`src/rtl/cache_miss_ctrl.sv`:
```
// Per-access miss controller for the set-associative data cache: zero-wait hits,
// dirty-victim writeback, line refill and replay of the original lookup.
module cache_miss_ctrl #(
  parameter int TAG_WIDTH    = 26,
  parameter int INDEX_WIDTH  = 2,
  parameter int OFFSET_WIDTH = 4
) (
  input  logic                    clk,
  input  logic                    reset,
  input  logic                    cpu_req,
  input  logic                    cpu_wen,
  input  logic [31:0]             cpu_addr,
  input  logic [31:0]             cpu_wdata,
  output logic                    cpu_ready,
  output logic [31:0]             cpu_rdata,
  input  logic                    lk_hit,
  input  logic                    lk_dirty,
  input  logic [TAG_WIDTH-1:0]    lk_replace_tag,
  input  logic [31:0]             lk_read_data,
  output logic [OFFSET_WIDTH-3:0] lk_offset,
  output logic                    lk_en,
  output logic                    lk_wen,
  output logic                    fill_we,
  output logic [31:0]             fill_data,
  output logic                    fill_done,
  output logic                    mem_req,
  output logic                    mem_wen,
  output logic [31:0]             mem_addr,
  output logic [31:0]             mem_wdata,
  input  logic [31:0]             mem_rdata,
  input  logic                    mem_ready
);

  localparam int WORD_BITS = OFFSET_WIDTH - 2;
  localparam int LINE_BITS = TAG_WIDTH + INDEX_WIDTH;
  localparam logic [WORD_BITS-1:0] CNT_LAST = {WORD_BITS{1'b1}};
  localparam logic [WORD_BITS-1:0] CNT_ONE  = {{(WORD_BITS-1){1'b0}}, 1'b1};

  typedef enum logic [1:0] {
    LOOKUP    = 2'd0,
    WRITEBACK = 2'd1,
    REFILL    = 2'd2,
    FINISH    = 2'd3
  } state_t;

  state_t                 state, state_next;
  logic [WORD_BITS-1:0]   cnt, cnt_next;
  logic [LINE_BITS-1:0]   addr_q, addr_next;   // {tag, index} of the missing access
  logic [TAG_WIDTH-1:0]   vtag_q, vtag_next;

  // Store data goes straight to the data array; only the line address bits are kept here.
  logic unused_bits;
  assign unused_bits = ^{cpu_wdata, cpu_addr[1:0]};

  // State, word counter and latched miss context.
  always_ff @(posedge clk or posedge reset) begin
    if (reset) begin
      state  <= LOOKUP;
      cnt    <= {WORD_BITS{1'b0}};
      addr_q <= {LINE_BITS{1'b0}};
      vtag_q <= {TAG_WIDTH{1'b0}};
    end else begin
      state  <= state_next;
      cnt    <= cnt_next;
      addr_q <= addr_next;
      vtag_q <= vtag_next;
    end
  end

  // Next-state and output decode.
  always_comb begin
    state_next = state;
    cnt_next   = cnt;
    addr_next  = addr_q;
    vtag_next  = vtag_q;
    cpu_ready  = 1'b0;
    cpu_rdata  = 32'h0000_0000;
    lk_offset  = cpu_addr[OFFSET_WIDTH-1:2];
    lk_en      = 1'b0;
    lk_wen     = 1'b0;
    fill_we    = 1'b0;
    fill_data  = 32'h0000_0000;
    fill_done  = 1'b0;
    mem_req    = 1'b0;
    mem_wen    = 1'b0;
    mem_addr   = 32'h0000_0000;
    mem_wdata  = 32'h0000_0000;
    case (state)
      LOOKUP: begin
        if (cpu_req && lk_hit) begin
          cpu_ready = 1'b1;
          cpu_rdata = lk_read_data;
          lk_wen    = cpu_wen;
        end else if (cpu_req) begin
          addr_next  = cpu_addr[31:OFFSET_WIDTH];
          vtag_next  = lk_replace_tag;
          cnt_next   = {WORD_BITS{1'b0}};
          state_next = lk_dirty ? WRITEBACK : REFILL;
        end else begin
          state_next = LOOKUP;
        end
      end
      WRITEBACK: begin
        lk_offset = cnt;
        mem_req   = 1'b1;
        mem_wen   = 1'b1;
        mem_addr  = {vtag_q, addr_q[INDEX_WIDTH-1:0], cnt, 2'b00};
        mem_wdata = lk_read_data;
        if (mem_ready) begin
          cnt_next = cnt + CNT_ONE;
          if (cnt == CNT_LAST) begin
            state_next = REFILL;
          end else begin
            state_next = WRITEBACK;
          end
        end else begin
          cnt_next = cnt;
        end
      end
      REFILL: begin
        // Read buffers upstream are not assumed; the word is written into the way as it arrives.
        lk_offset = cnt;
        mem_req   = 1'b1;
        mem_addr  = {addr_q, cnt, 2'b00};
        fill_data = mem_rdata;
        if (mem_ready) begin
          fill_we  = 1'b1;
          cnt_next = cnt + CNT_ONE;
          if (cnt == CNT_LAST) begin
            state_next = FINISH;
          end else begin
            state_next = REFILL;
          end
        end else begin
          cnt_next = cnt;
        end
      end
      FINISH: begin
        fill_done  = 1'b1;
        lk_en      = 1'b1;
        cnt_next   = {WORD_BITS{1'b0}};
        state_next = LOOKUP;
      end
      default: begin
        cnt_next   = {WORD_BITS{1'b0}};
        state_next = LOOKUP;
      end
    endcase
  end

endmodule

```
`config.mk`:
```
export PLATFORM = asap7
export DESIGN_NAME = cache_miss_ctrl
export DESIGN_NICKNAME = d
export VERILOG_FILES = /design/src/rtl/cache_miss_ctrl.sv
export SDC_FILE = /design/constraint.sdc
export NUM_CORES = 1
export LEC_CHECK = 0
export ABC_AREA = 1
export BUFFER_PORTS_ARGS = -buffer_cell BUFx2_ASAP7_75t_R
export CAP_MARGIN = 20
export CORE_AREA = 1.5 1.5 14.3 11.9
export CORNER = BC
export CTS_CLUSTER_SIZE = 30
export DETAILED_ROUTE_END_ITERATION = 12
export DIE_AREA = 0 0 15.8 13.4
export MAX_ROUTING_LAYER = M5
export PLACE_DENSITY = 0.91
export SLEW_MARGIN = 20
export SYNTH_ARGS = -nofsm -noshare
export SYNTH_HDL_FRONTEND = slang
export SYNTH_SLANG_ARGS = --single-unit
```
`constraint.sdc`:
```
# times in ps, capacitances in fF
create_clock -name clk -period 200 [get_ports clk]
set_input_delay 20 -clock clk [delete_from_list [all_inputs] [get_ports clk]]
set_output_delay 20 -clock clk [all_outputs]
set_load 5 [all_outputs]
```
==> impl_metrics.yaml, run 1 <==
placed_design:
  place_area_um2: 77.36
  hpwl_mm: 1.423
  portBuffers: 261
  gp_congestion: 0.5991
synth:
  synth-compound-area-share_pct: 17.81
  synthAdderAreaFrac_pct: 0
  synth_commonest_cells: "150 x AND3x1, 60 x INVx1, 58 x DFFASRHQNx1"
  syn_avg_cell_area_um2: 0.1264
  synthDistinctLibCells: 27
  ys_ff_latch: 58
  synth_top_area_share_pct: 39.26
  postSynthCellCount: 443
  synth_comb_area_leader: "simple AND/OR/NAND/NOR gates"
  synth_warnings: 1
  ys_seq_area_share_pct: 39.26
  netlist_area_um2: 56.00
  synth_ff_type: "DFFASRHQNx1"
  yosysTopAreaCell: "DFFASRHQNx1"
  synth_xor_area_share_pct: 0.8592
  synth-simple-area-share_pct: 28.69
  yosysMostFrequentCell: "AND3x1"
  synthTopCellsByArea: "DFFASRHQNx1 39%, AND3x1 23%, AO21x2 7.3%"
  synthArstFlopShare_pct: 100.0
status:
  status: "finished with violations"
  failed_checks: "negative setup slack"
cts:
  cts.sinks: 58
  cts-root-buf: "BUFx4"
  clk_latency_ps: 45
  cts_htree_levels: 3
  cts_max_path_buffers: 2
  numCtsBuffers: 9
  worst_setup_hold_path_clk_slew_ps: 15
  cts_tree: "built"
die:
  die-area_um2: 211.7
  die_y_um: 13.40
  die_x_um: 15.80
  rows: 38
  pin_count: 298
  initial_core_util_pct: 42.83
  core_um2: 130.8
worst_setup_path:
  crit_buf_inv: 5
  crit_type: "reg -> out"
  required_ps: 180
  worstPathArrival_ps: 207
  critPathLaunch: "state[0]$_DFFE_PP0P_"
  critPathLaunchType: "flip-flop"
  r2r-start: "state[1]$_DFFE_PP0P_"
  crit_path_top_delay_cell: "DFFASRHQNx1"
  critPathCaptureType: "output port"
  max_stage_delay_ps: 45
  crit_top_cell: "BUFx6f"
  cp_top_family: "buffers and inverters"
  crit_fanout: 7
  cp_cell_sequence: "BUFx6f, BUFx6f, BUFx12f, BUFx2, AND3x1, BUFx3"
  rrSetupSlack_ps: -13
sta:
  max_freq_mhz: 4403
  finalMaxSlewViolations: 0
  skew_ps: 2.573
  relSlewSlack_pct: 57.36
  hold_viol_final: 0
  finalWorstSetupSlack_ps: -27.12
  setup_tns_ps: -2171
  post-route-period-util_pct: 113.6
  setup_viol: 181
  rsz0062_at_grt: "true"
  worstMarginPinSlew_ps: 136.5
  hold_ws_ps: 4.855
  period_needed_ps: 227.1
power:
  ir_worst_vdd_mv: 12.40
  leakage_uw: 0.06446
  powerDensity_nw_per_um2: 47230
  power_uw: 4665
global_route:
  grt_pass1_vias: 5560
  grt_first_pass_wirelength_mm: 2.912
  grt_remaining_overflow: 0
  track_usage_pct: 14.15
  grt_start_max_net_pins: 59
finish:
  area_delta_synth_final_pct: 76.39
  layout-drive-gt1-share_pct: 57.45
  utilization_pct: 75.55
  nets: 1028
  num_antenna_cells: 0
  n_fill_cell: 545
  final_cell_area_um2: 98.78
drt:
  first_iter_violations: 173
  ant_nets: 0
  vias: 6480
  drc_errors: 0
  wirelength_mm: 2.452
  wl_per_cell_um: 2.586
  dr.pass1.iters: 4
  post_drt_via_cell_ratio: 6.835
hold_path:
  hp-start: "cpu_req"
  hp-class: "in -> reg"
flow_run:
  drv_cap: 0
[power by group]
part / total, µW / switching [µW] / internal [µW] / leakage (µW)
clock: 421 / 168 / 253 / 0.00176
sequential: 858 / 93.6 / 764 / 0.00662
combinational: 3390 / 1670 / 1720 / 0.0561
total: 4670 / 1930 / 2740 / 0.0645
[final cells by class]
| type | count | area (µm²) | area share (%) |
|---|---|---|---|
| timing repair buffer | 400 | 39.63 | 40.12 |
| timing repair inverter | 1 | 0.07290 | 0.07380 |
| inverter | 63 | 2.916 | 2.952 |
| clock inverter | 2 | 0.1604 | 0.1624 |
| tie | 60 | 2.624 | 2.657 |
| multi-input combinational | 274 | 27.25 | 27.59 |
| tap | 76 | 2.216 | 2.244 |
| clock buffer | 14 | 1.925 | 1.948 |
| sequential | 58 | 21.99 | 22.26 |
[worst reg2reg max path: stages (launching register included)]
cell,delay (ps)
DFFASRHQNx1,49
BUFx3,21
NAND2x2,16
INVx3,13
BUFx6f,16
BUFx6f,14
NAND2x2,20
BUFx3,20
BUFx6f,14
OA21x2,16
[worst paths after layout]
check / endpoint / cells past startpoint
max: fill_data[1] / 6
min: state[0]$_DFFE_PP0P_ / 5
min in group asynchronous: vtag_q[3]$_DFFE_PP0P_ / 3
max in group asynchronous: addr_q[0]$_DFFE_PP0P_ / 3
max reg2reg: addr_q[0]$_DFFE_PP0P_ / 9
min reg2reg: vtag_q[16]$_DFFE_PP0P_ / 2
[per-stage QoR]
step                      setup WS (ps)  cells
after global routing             -29.06    948
after CTS                        -16.82    903
after floorplan                   27.45    501
after global placement            12.60    812
final                            -27.12    948
after detailed placement          10.08    812
[registers in the layout, summed over array words and instances, names as in the netlist]
register and flops:
addr_q 28, vtag_q 26, cnt 2, state 2
[cells by family after synthesis]
logic type / after synthesis
simple gates: 180
buf+inv: 109
compound gates: 91
flops: 58
xor+xnor: 3
other cells: 2
[layout by cell type (no fill, tap or decap)]
| cell | n |
|---|---|
| BUFx2 | 186 |
| AND3x1 | 150 |
| BUFx3 | 124 |
| BUFx6f | 71 |
| INVx1 | 59 |
| DFFASRHQNx1 | 58 |
| TIEHIx1 | 58 |
| AO21x2 | 40 |
| AO22x2 | 26 |
| BUFx12f | 18 |
| AO21x1 | 15 |
| BUFx4 | 10 |
| NAND2x1 | 9 |
| NOR2x1 | 8 |
| NOR2x2 | 6 |
| OAI21x1 | 6 |
| BUFx12 | 4 |
| NAND2x2 | 3 |
| INVx4 | 3 |
| XNOR2x2 | 2 |
| NAND3x1 | 2 |
| OA21x2 | 2 |
| OR3x1 | 2 |
| TIELOx1 | 2 |
| INVx3 | 2 |
| INVx5 | 1 |
| XOR2x2 | 1 |
| OAI22x1 | 1 |
| AOI21x1 | 1 |
| INVx2 | 1 |
| BUFx4f | 1 |
[repair_timing]
| item | in CTS | in global routing |
|---|---|---|
| hold buffers | 56 | 2 |
| gates cloned | 6 | 26 |
| endpoints found under the hold margin | 56 | 2 |
| pin swaps | 10 | 78 |
| endpoints found under the setup margin | 133 | 189 |
| setup buffers | 13 | 17 |
| resized for setup | 194 | 172 |
[per-layer routing]
layer,wire (µm),vias to the layer above,global-route usage (%)
M3,1133,741,19.69
M1,-,2281,-
M4,364,182,4.458
M2,762,3276,23.47
M6,0,0,-
M5,191,0,6.152
M7,0,-,-
Power figures use the tool's default switching activity.
==> run 2, diff against run 1 <==
--- a/config.mk
+++ b/config.mk
@@ -8,14 +8,15 @@
 export ABC_AREA = 1
 export BUFFER_PORTS_ARGS = -buffer_cell BUFx2_ASAP7_75t_R
 export CAP_MARGIN = 20
-export CORE_AREA = 1.5 1.5 14.3 11.9
+export CORE_AREA = 1.5 1.5 12.9 13.1
 export CORNER = BC
 export CTS_CLUSTER_SIZE = 30
 export DETAILED_ROUTE_END_ITERATION = 12
-export DIE_AREA = 0 0 15.8 13.4
+export DIE_AREA = 0 0 14.4 14.6
 export MAX_ROUTING_LAYER = M5
-export PLACE_DENSITY = 0.91
+export PLACE_DENSITY = 0.92
 export SLEW_MARGIN = 20
 export SYNTH_ARGS = -nofsm -noshare
 export SYNTH_HDL_FRONTEND = slang
 export SYNTH_SLANG_ARGS = --single-unit
+export TNS_END_PERCENT = 50
==> run 2 against run 1 <==
Compared with the run above:
- critical path depth unchanged
- largest cell class unchanged
- the run still ends with negative setup slack unresolved
- clock power down 13%
- flip-flop and latch count unchanged
- power down 13%
- highest routed layer unchanged
==> impl_metrics.yaml, run 2 (same netlist as run 1, synthesis figures left out) <==
status:
  status: "finished with violations"
  failed_checks: "negative setup slack"
power:
  power_uw: 4072
  pwr-share-seq_pct: 20.8
  p_sw_share_pct: 43.13
  power_frac_clock_pct: 9.0
  leakage_uw: 0.05515
  ir_worst_vdd_mv: 12.04
  internal_power_uw: 2316
  powerDensity_nw_per_um2: 44360
  p_comb_share_pct: 70.2
  switchingPower_uw: 1756
finish:
  multi_input_area_um2: 27.08
  n_fill_cell: 583
  final_common_cell: "BUFx2"
  top_register: "addr_q"
  top_regs: "addr_q: 28 flops, vtag_q: 26 flops"
  largest_reg_flops: 28
  area_delta_synth_final_pct: 63.92
  layout-drive-gt1-share_pct: 55.38
  regArea_um2: 21.99
  final_cell_mix: "203 x BUFx2, 150 x AND3x1, 109 x BUFx3"
  num_antenna_cells: 0
  nets: 992
cts:
  cts_tree: "built"
  worst_setup_hold_path_clk_slew_ps: 16
  clk_latency_ps: 46
  numCtsBuffers: 9
  cts_htree_levels: 3
  cts_max_path_buffers: 2
  cts.sinks: 58
  cts-root-buf: "BUFx4"
worst_setup_path:
  critPathCaptureType: "output port"
  worstPathArrival_ps: 198
  crit_fanout: 6
  required_ps: 180
  critPathLaunchType: "flip-flop"
  crit_type: "reg -> out"
  rrSetupSlack_ps: 0.7
sta:
  max_freq_mhz: 4590
  skew_ps: 2.940
  relSlewSlack_pct: 79.92
  finalWorstSetupSlack_ps: -17.85
  setup_tns_ps: -653.5
  finalMaxSlewViolations: 0
  post-route-period-util_pct: 108.9
  setup_viol: 93
  hold_viol_final: 0
  worstMarginPinSlew_ps: 64.26
  hold_ws_ps: 2.014
  period_needed_ps: 217.9
  rsz0062_at_grt: "true"
placed_design:
  portBuffers: 261
  hpwl_mm: 1.462
  gp_congestion: 0.7484
drt:
  first_iter_violations: 143
  wl_per_cell_um: 2.237
  wl_m3_um: 916
  route.layer.m2.wl_um: 597
  post_drt_via_cell_ratio: 6.497
  vias: 5977
  ant_nets: 0
  drc_errors: 0
  dr_wl_m4_um: 376
  wirelength_mm: 2.058
  dr.pass1.iters: 4
flow_run:
  drv_cap: 0
global_route:
  grtUsagem4_pct: 9.213
  track_usage_pct: 14.74
  grt_start_max_net_pins: 38
  grtUsagem3_pct: 20.77
  grt_pass1_vias: 5771
  grt_first_pass_wirelength_mm: 3.002
  grt_remaining_overflow: 0
  grt_util_m2_pct: 20.02
  top_usage_layer: "M3"
die:
  die_y_um: 14.60
  pin_count: 298
  rows: 42
  die_x_um: 14.40
  die-area_um2: 210.2
  initial_core_util_pct: 43.55
  core_um2: 128.6
hold_path:
  hp-class: "in -> reg"
run 2: cell count changes in the layout (fill, tap and decap cells not counted), moves of 3 or more:
cell     before  now
BUFx6f       71   45
BUFx12f      18    7
BUFx2       186  203
NOR2x2        6    3
BUFx3       124  109
NOR2x1        8   11
run 2: final cells by class:
cell class,count,area share (%)
Tap cell,84,2.668
Clock inverter,5,0.4447
Multi-Input combinational cell,274,29.49
Tie cell,60,2.859
Inverter,63,3.193
Timing Repair Buffer,365,35.88
Sequential cell,58,23.95
Clock buffer,11,1.509
run 2: layer usage:
layer  share of wire [%]  vias to the layer above
M1                     -                     2209
M2                    29                     2986
M3                    45                      629
M4                    18                      153
M5                   8.2                        0
M6                     0                        0
M7                     0                        -
run 2: worst max-delay path, stage by stage (launching register included):
cell	delay (ps)
DFFASRHQNx1	44
BUFx3	19
BUFx6f	13
XNOR2x2	27
NOR2x1	12
AO21x1	18
BUFx3	17
run 2: power groups by stage:
stage               Clock, µW  Sequential [µW]  Combinational [µW]
floorplan                   0              851                1740
global placement            0              869                2170
detailed placement          0              875                2180
CTS                       368              848                2670
global route              381              858                2940
finish                    365              848                2860
run 2: path summary, 6_finish.rpt:
| kind | startpoint | to | cells past startpoint |
|---|---|---|---|
| max reg2reg | state[0]$_DFFE_PP0P_ | addr_q[0]$_DFFE_PP0P_ | 9 |
| min in group asynchronous | reset | addr_q[12]$_DFFE_PP0P_ | 5 |
| min | cpu_req | state[0]$_DFFE_PP0P_ | 5 |
| max in group asynchronous | reset | vtag_q[22]$_DFFE_PP0P_ | 5 |
| min reg2reg | vtag_q[22]$_DFFE_PP0P_ | vtag_q[22]$_DFFE_PP0P_ | 2 |
| max | state[1]$_DFFE_PP0P_ | lk_offset[0] | 6 |
run 2: stage by stage:
step | cells | instance area [µm²] | setup WS [ps] | util, %
2_1_floorplan | 501 | 58.54 | 27.45 | -
3_3_place_gp | 821 | 77.52 | 6.760 | 60.28
3_5_place_dp | 821 | 77.52 | 5.640 | 60.28
4_1_cts | 915 | 89.51 | -19.06 | 69.60
5_1_grt | 920 | 91.80 | -24.60 | 71.38
6_report | 920 | 91.80 | -17.85 | 71.38
run 2: timing repair:
item / CTS / global route
setup buffers: 13 / 3
gates cloned: 4 / 2
hold buffers: 61 / 0
endpoints found under the hold margin: 64 / 0
endpoints found under the setup margin: 135 / 160
pin swaps: 25 / 30
resized for setup: 190 / 68
==> run 3, diff against run 2 <==
--- a/config.mk
+++ b/config.mk
@@ -7,12 +7,11 @@
 export LEC_CHECK = 0
 export ABC_AREA = 1
 export BUFFER_PORTS_ARGS = -buffer_cell BUFx2_ASAP7_75t_R
-export CAP_MARGIN = 20
-export CORE_AREA = 1.5 1.5 12.9 13.1
+export CORE_AREA = 1 1 12.4 12.6
 export CORNER = BC
 export CTS_CLUSTER_SIZE = 30
 export DETAILED_ROUTE_END_ITERATION = 12
-export DIE_AREA = 0 0 14.4 14.6
+export DIE_AREA = 0 0 13.4 13.6
 export MAX_ROUTING_LAYER = M5
 export PLACE_DENSITY = 0.92
 export SLEW_MARGIN = 20
==> constraint.sdc (replaced) <==
# times in ps, capacitances in fF
create_clock -name clk -period 210 [get_ports clk]
set_input_delay 21 -clock clk [delete_from_list [all_inputs] [get_ports clk]]
set_output_delay 21 -clock clk [all_outputs]
set_load 5 [all_outputs]
==> run 3 against run 2 <==
Compared with the run above:
- the flow still finishes with violations (negative setup slack)
- combinational power shrank 9.1%
- design area shrank 1.9%
- die area shrank 13%
- sequential power shrank 4.5%
- clock power grew 7.7%
- first-iteration DRC count shrank 4.2%
- power shrank 6.6%
- register-to-register slack gained 11 ps
- critical path depth shrank 1
- core utilization shrank 1.3 points
- sequential share of layout area grew 0.46 points
- critical endpoint is now mem_wdata[0]
==> impl_metrics.yaml, run 3 (same netlist as run 1, synthesis figures left out) <==
sta:
  max_freq_mhz: 4726
  post-route-period-util_pct: 100.8
  setup_viol: 38
  rsz0062_at_grt: "true"
  finalMaxSlewViolations: 0
  relSlewSlack_pct: 70.20
  setup_tns_ps: -30.69
  hold_viol_final: 0
  worstMarginPinSlew_ps: 95.34
  finalWorstSetupSlack_ps: -1.614
  skew_ps: 2.225
  period_needed_ps: 211.6
placed_design:
  hpwl_mm: 1.305
  portBuffers: 261
  gp_congestion: 0.7796
drt:
  first_iter_violations: 137
  wl_m3_um: 883
  wl_per_cell_um: 2.066
  post_drt_via_cell_ratio: 6.391
  wirelength_mm: 1.892
  dr_wl_m4_um: 278
  drc_errors: 0
  ant_nets: 0
  vias: 5854
  route.layer.m2.wl_um: 595
  dr.pass1.iters: 4
finish:
  final_cell_mix: "230 x BUFx2, 150 x AND3x1, 89 x BUFx3, 59 x INVx1"
  top_regs: "addr_q: 28 flops, vtag_q: 26 flops"
  top_register: "addr_q"
  nets: 989
  layout-drive-gt1-share_pct: 54.93
  largest_reg_flops: 28
  final_common_cell: "BUFx2"
  area_delta_synth_final_pct: 60.84
  num_antenna_cells: 0
power:
  p_sw_share_pct: 42.47
  powerDensity_nw_per_um2: 42240
  power_uw: 3805
  ir_worst_vdd_mv: 11.90
  p_comb_share_pct: 68.4
  internal_power_uw: 2189
  switchingPower_uw: 1616
  power_frac_clock_pct: 10.3
  leakage_uw: 0.05253
  pwr-share-seq_pct: 21.3
cts:
  cts.sinks: 58
  cts-root-buf: "BUFx4"
  cts_max_path_buffers: 2
  clk_latency_ps: 44
  cts_tree: "built"
  cts_htree_levels: 3
  numCtsBuffers: 9
  worst_setup_hold_path_clk_slew_ps: 15
status:
  failed_checks: "negative setup slack"
  status: "finished with violations"
global_route:
  grt_first_pass_wirelength_mm: 2.733
  grt_remaining_overflow: 0
  grt_pass1_vias: 5692
  track_usage_pct: 15.66
  grt_start_max_net_pins: 37
flow_run:
  drv_cap: 0
die:
  initial_core_util_pct: 43.55
  rows: 42
  core_um2: 128.6
  die-area_um2: 182.2
  die_y_um: 13.60
  pin_count: 298
  die_x_um: 13.40
worst_setup_path:
  crit_type: "reg -> out"
  crit_fanout: 34
  critPathLaunchType: "flip-flop"
  critPathCaptureType: "output port"
  required_ps: 189
  worstPathArrival_ps: 191
hold_path:
  hp-class: "in -> async"
-- run 3: cell count changes in the layout (fill, tap and decap cells not counted), moves of 4 or more --
cell and delta:
BUFx12f -6, BUFx2 +27, BUFx3 -20, BUFx6f -8, BUFx8 +4
-- run 3: stage by stage --
step                worst slack [ps]  util (%)  instances  hold WS [ps]  area, µm²
floorplan                      36.45         -        501         25.88      58.54
CTS                           -3.382     67.99        905        0.4930      87.44
global placement               12.79     60.28        821         37.58      77.52
detailed placement             11.64     60.28        821         37.59      77.52
finish                        -1.614     70.05        916         1.648      90.08
global route                  -10.86     70.05        916         2.094      90.08
-- run 3: area by class of cell --
cell class | instances | area (µm²)
timing repair buffer | 362 | 31.04
fill | 629 | 38.52
clock buffer | 15 | 2.085
multi-input combinational | 274 | 27.02
tie | 60 | 2.624
sequential | 58 | 21.99
tap | 84 | 2.449
inverter | 63 | 2.872
-- run 3: what timing repair did --
item / in CTS / in global routing
hold endpoints to repair: 79 / 3
gates cloned: 3 / 3
pin swaps: 10 / 21
endpoints found under the setup margin: 134 / 127
gates resized for setup: 116 / 87
hold buffers: 56 / 3
setup buffers: 10 / 5
-- run 3: final timing paths --
check                                         endpoint  slack, ps  depth (start not counted)                   start
worst min-delay path            addr_q[14]$_DFFE_PP0P_          2                          3                   reset
min in group clk                  state[0]$_DFFE_PP0P_          5                          5                 cpu_req
max in group asynchronous       addr_q[12]$_DFFE_PP0P_        141                          4                   reset
worst min register to register  vtag_q[22]$_DFFE_PP0P_         48                          2  vtag_q[22]$_DFFE_PP0P_
worst max-delay path                      mem_wdata[0]         -2                          5    state[0]$_DFFE_PP0P_
worst max register to register   vtag_q[7]$_DFFE_PP0P_         11                          7    state[0]$_DFFE_PP0P_
-- run 3: critical path, stage by stage (launching register included) --
cell,delay (ps)
DFFASRHQNx1,48
BUFx3,20
INVx3,8
BUFx10,21
AND3x1,22
BUFx2,20
-- run 3: power groups by stage --
stage | logic, µW | clock network (µW) | registers (µW)
2_1_floorplan | 1650 | 0 | 810
3_3_place_gp | 2050 | 0 | 824
3_5_place_dp | 2060 | 0 | 830
4_1_cts | 2410 | 397 | 811
5_1_grt | 2680 | 412 | 821
6_report | 2600 | 393 | 810
-- run 3: per-layer routing --
layer	vias up	GRT usage (%)	part of all wire, %
M4	150	6.966	15
M3	544	23.20	47
M7	-	-	0
M2	2958	23.56	31
M1	2202	-	-
M5	0	5.574	7.1
M6	0	-	0
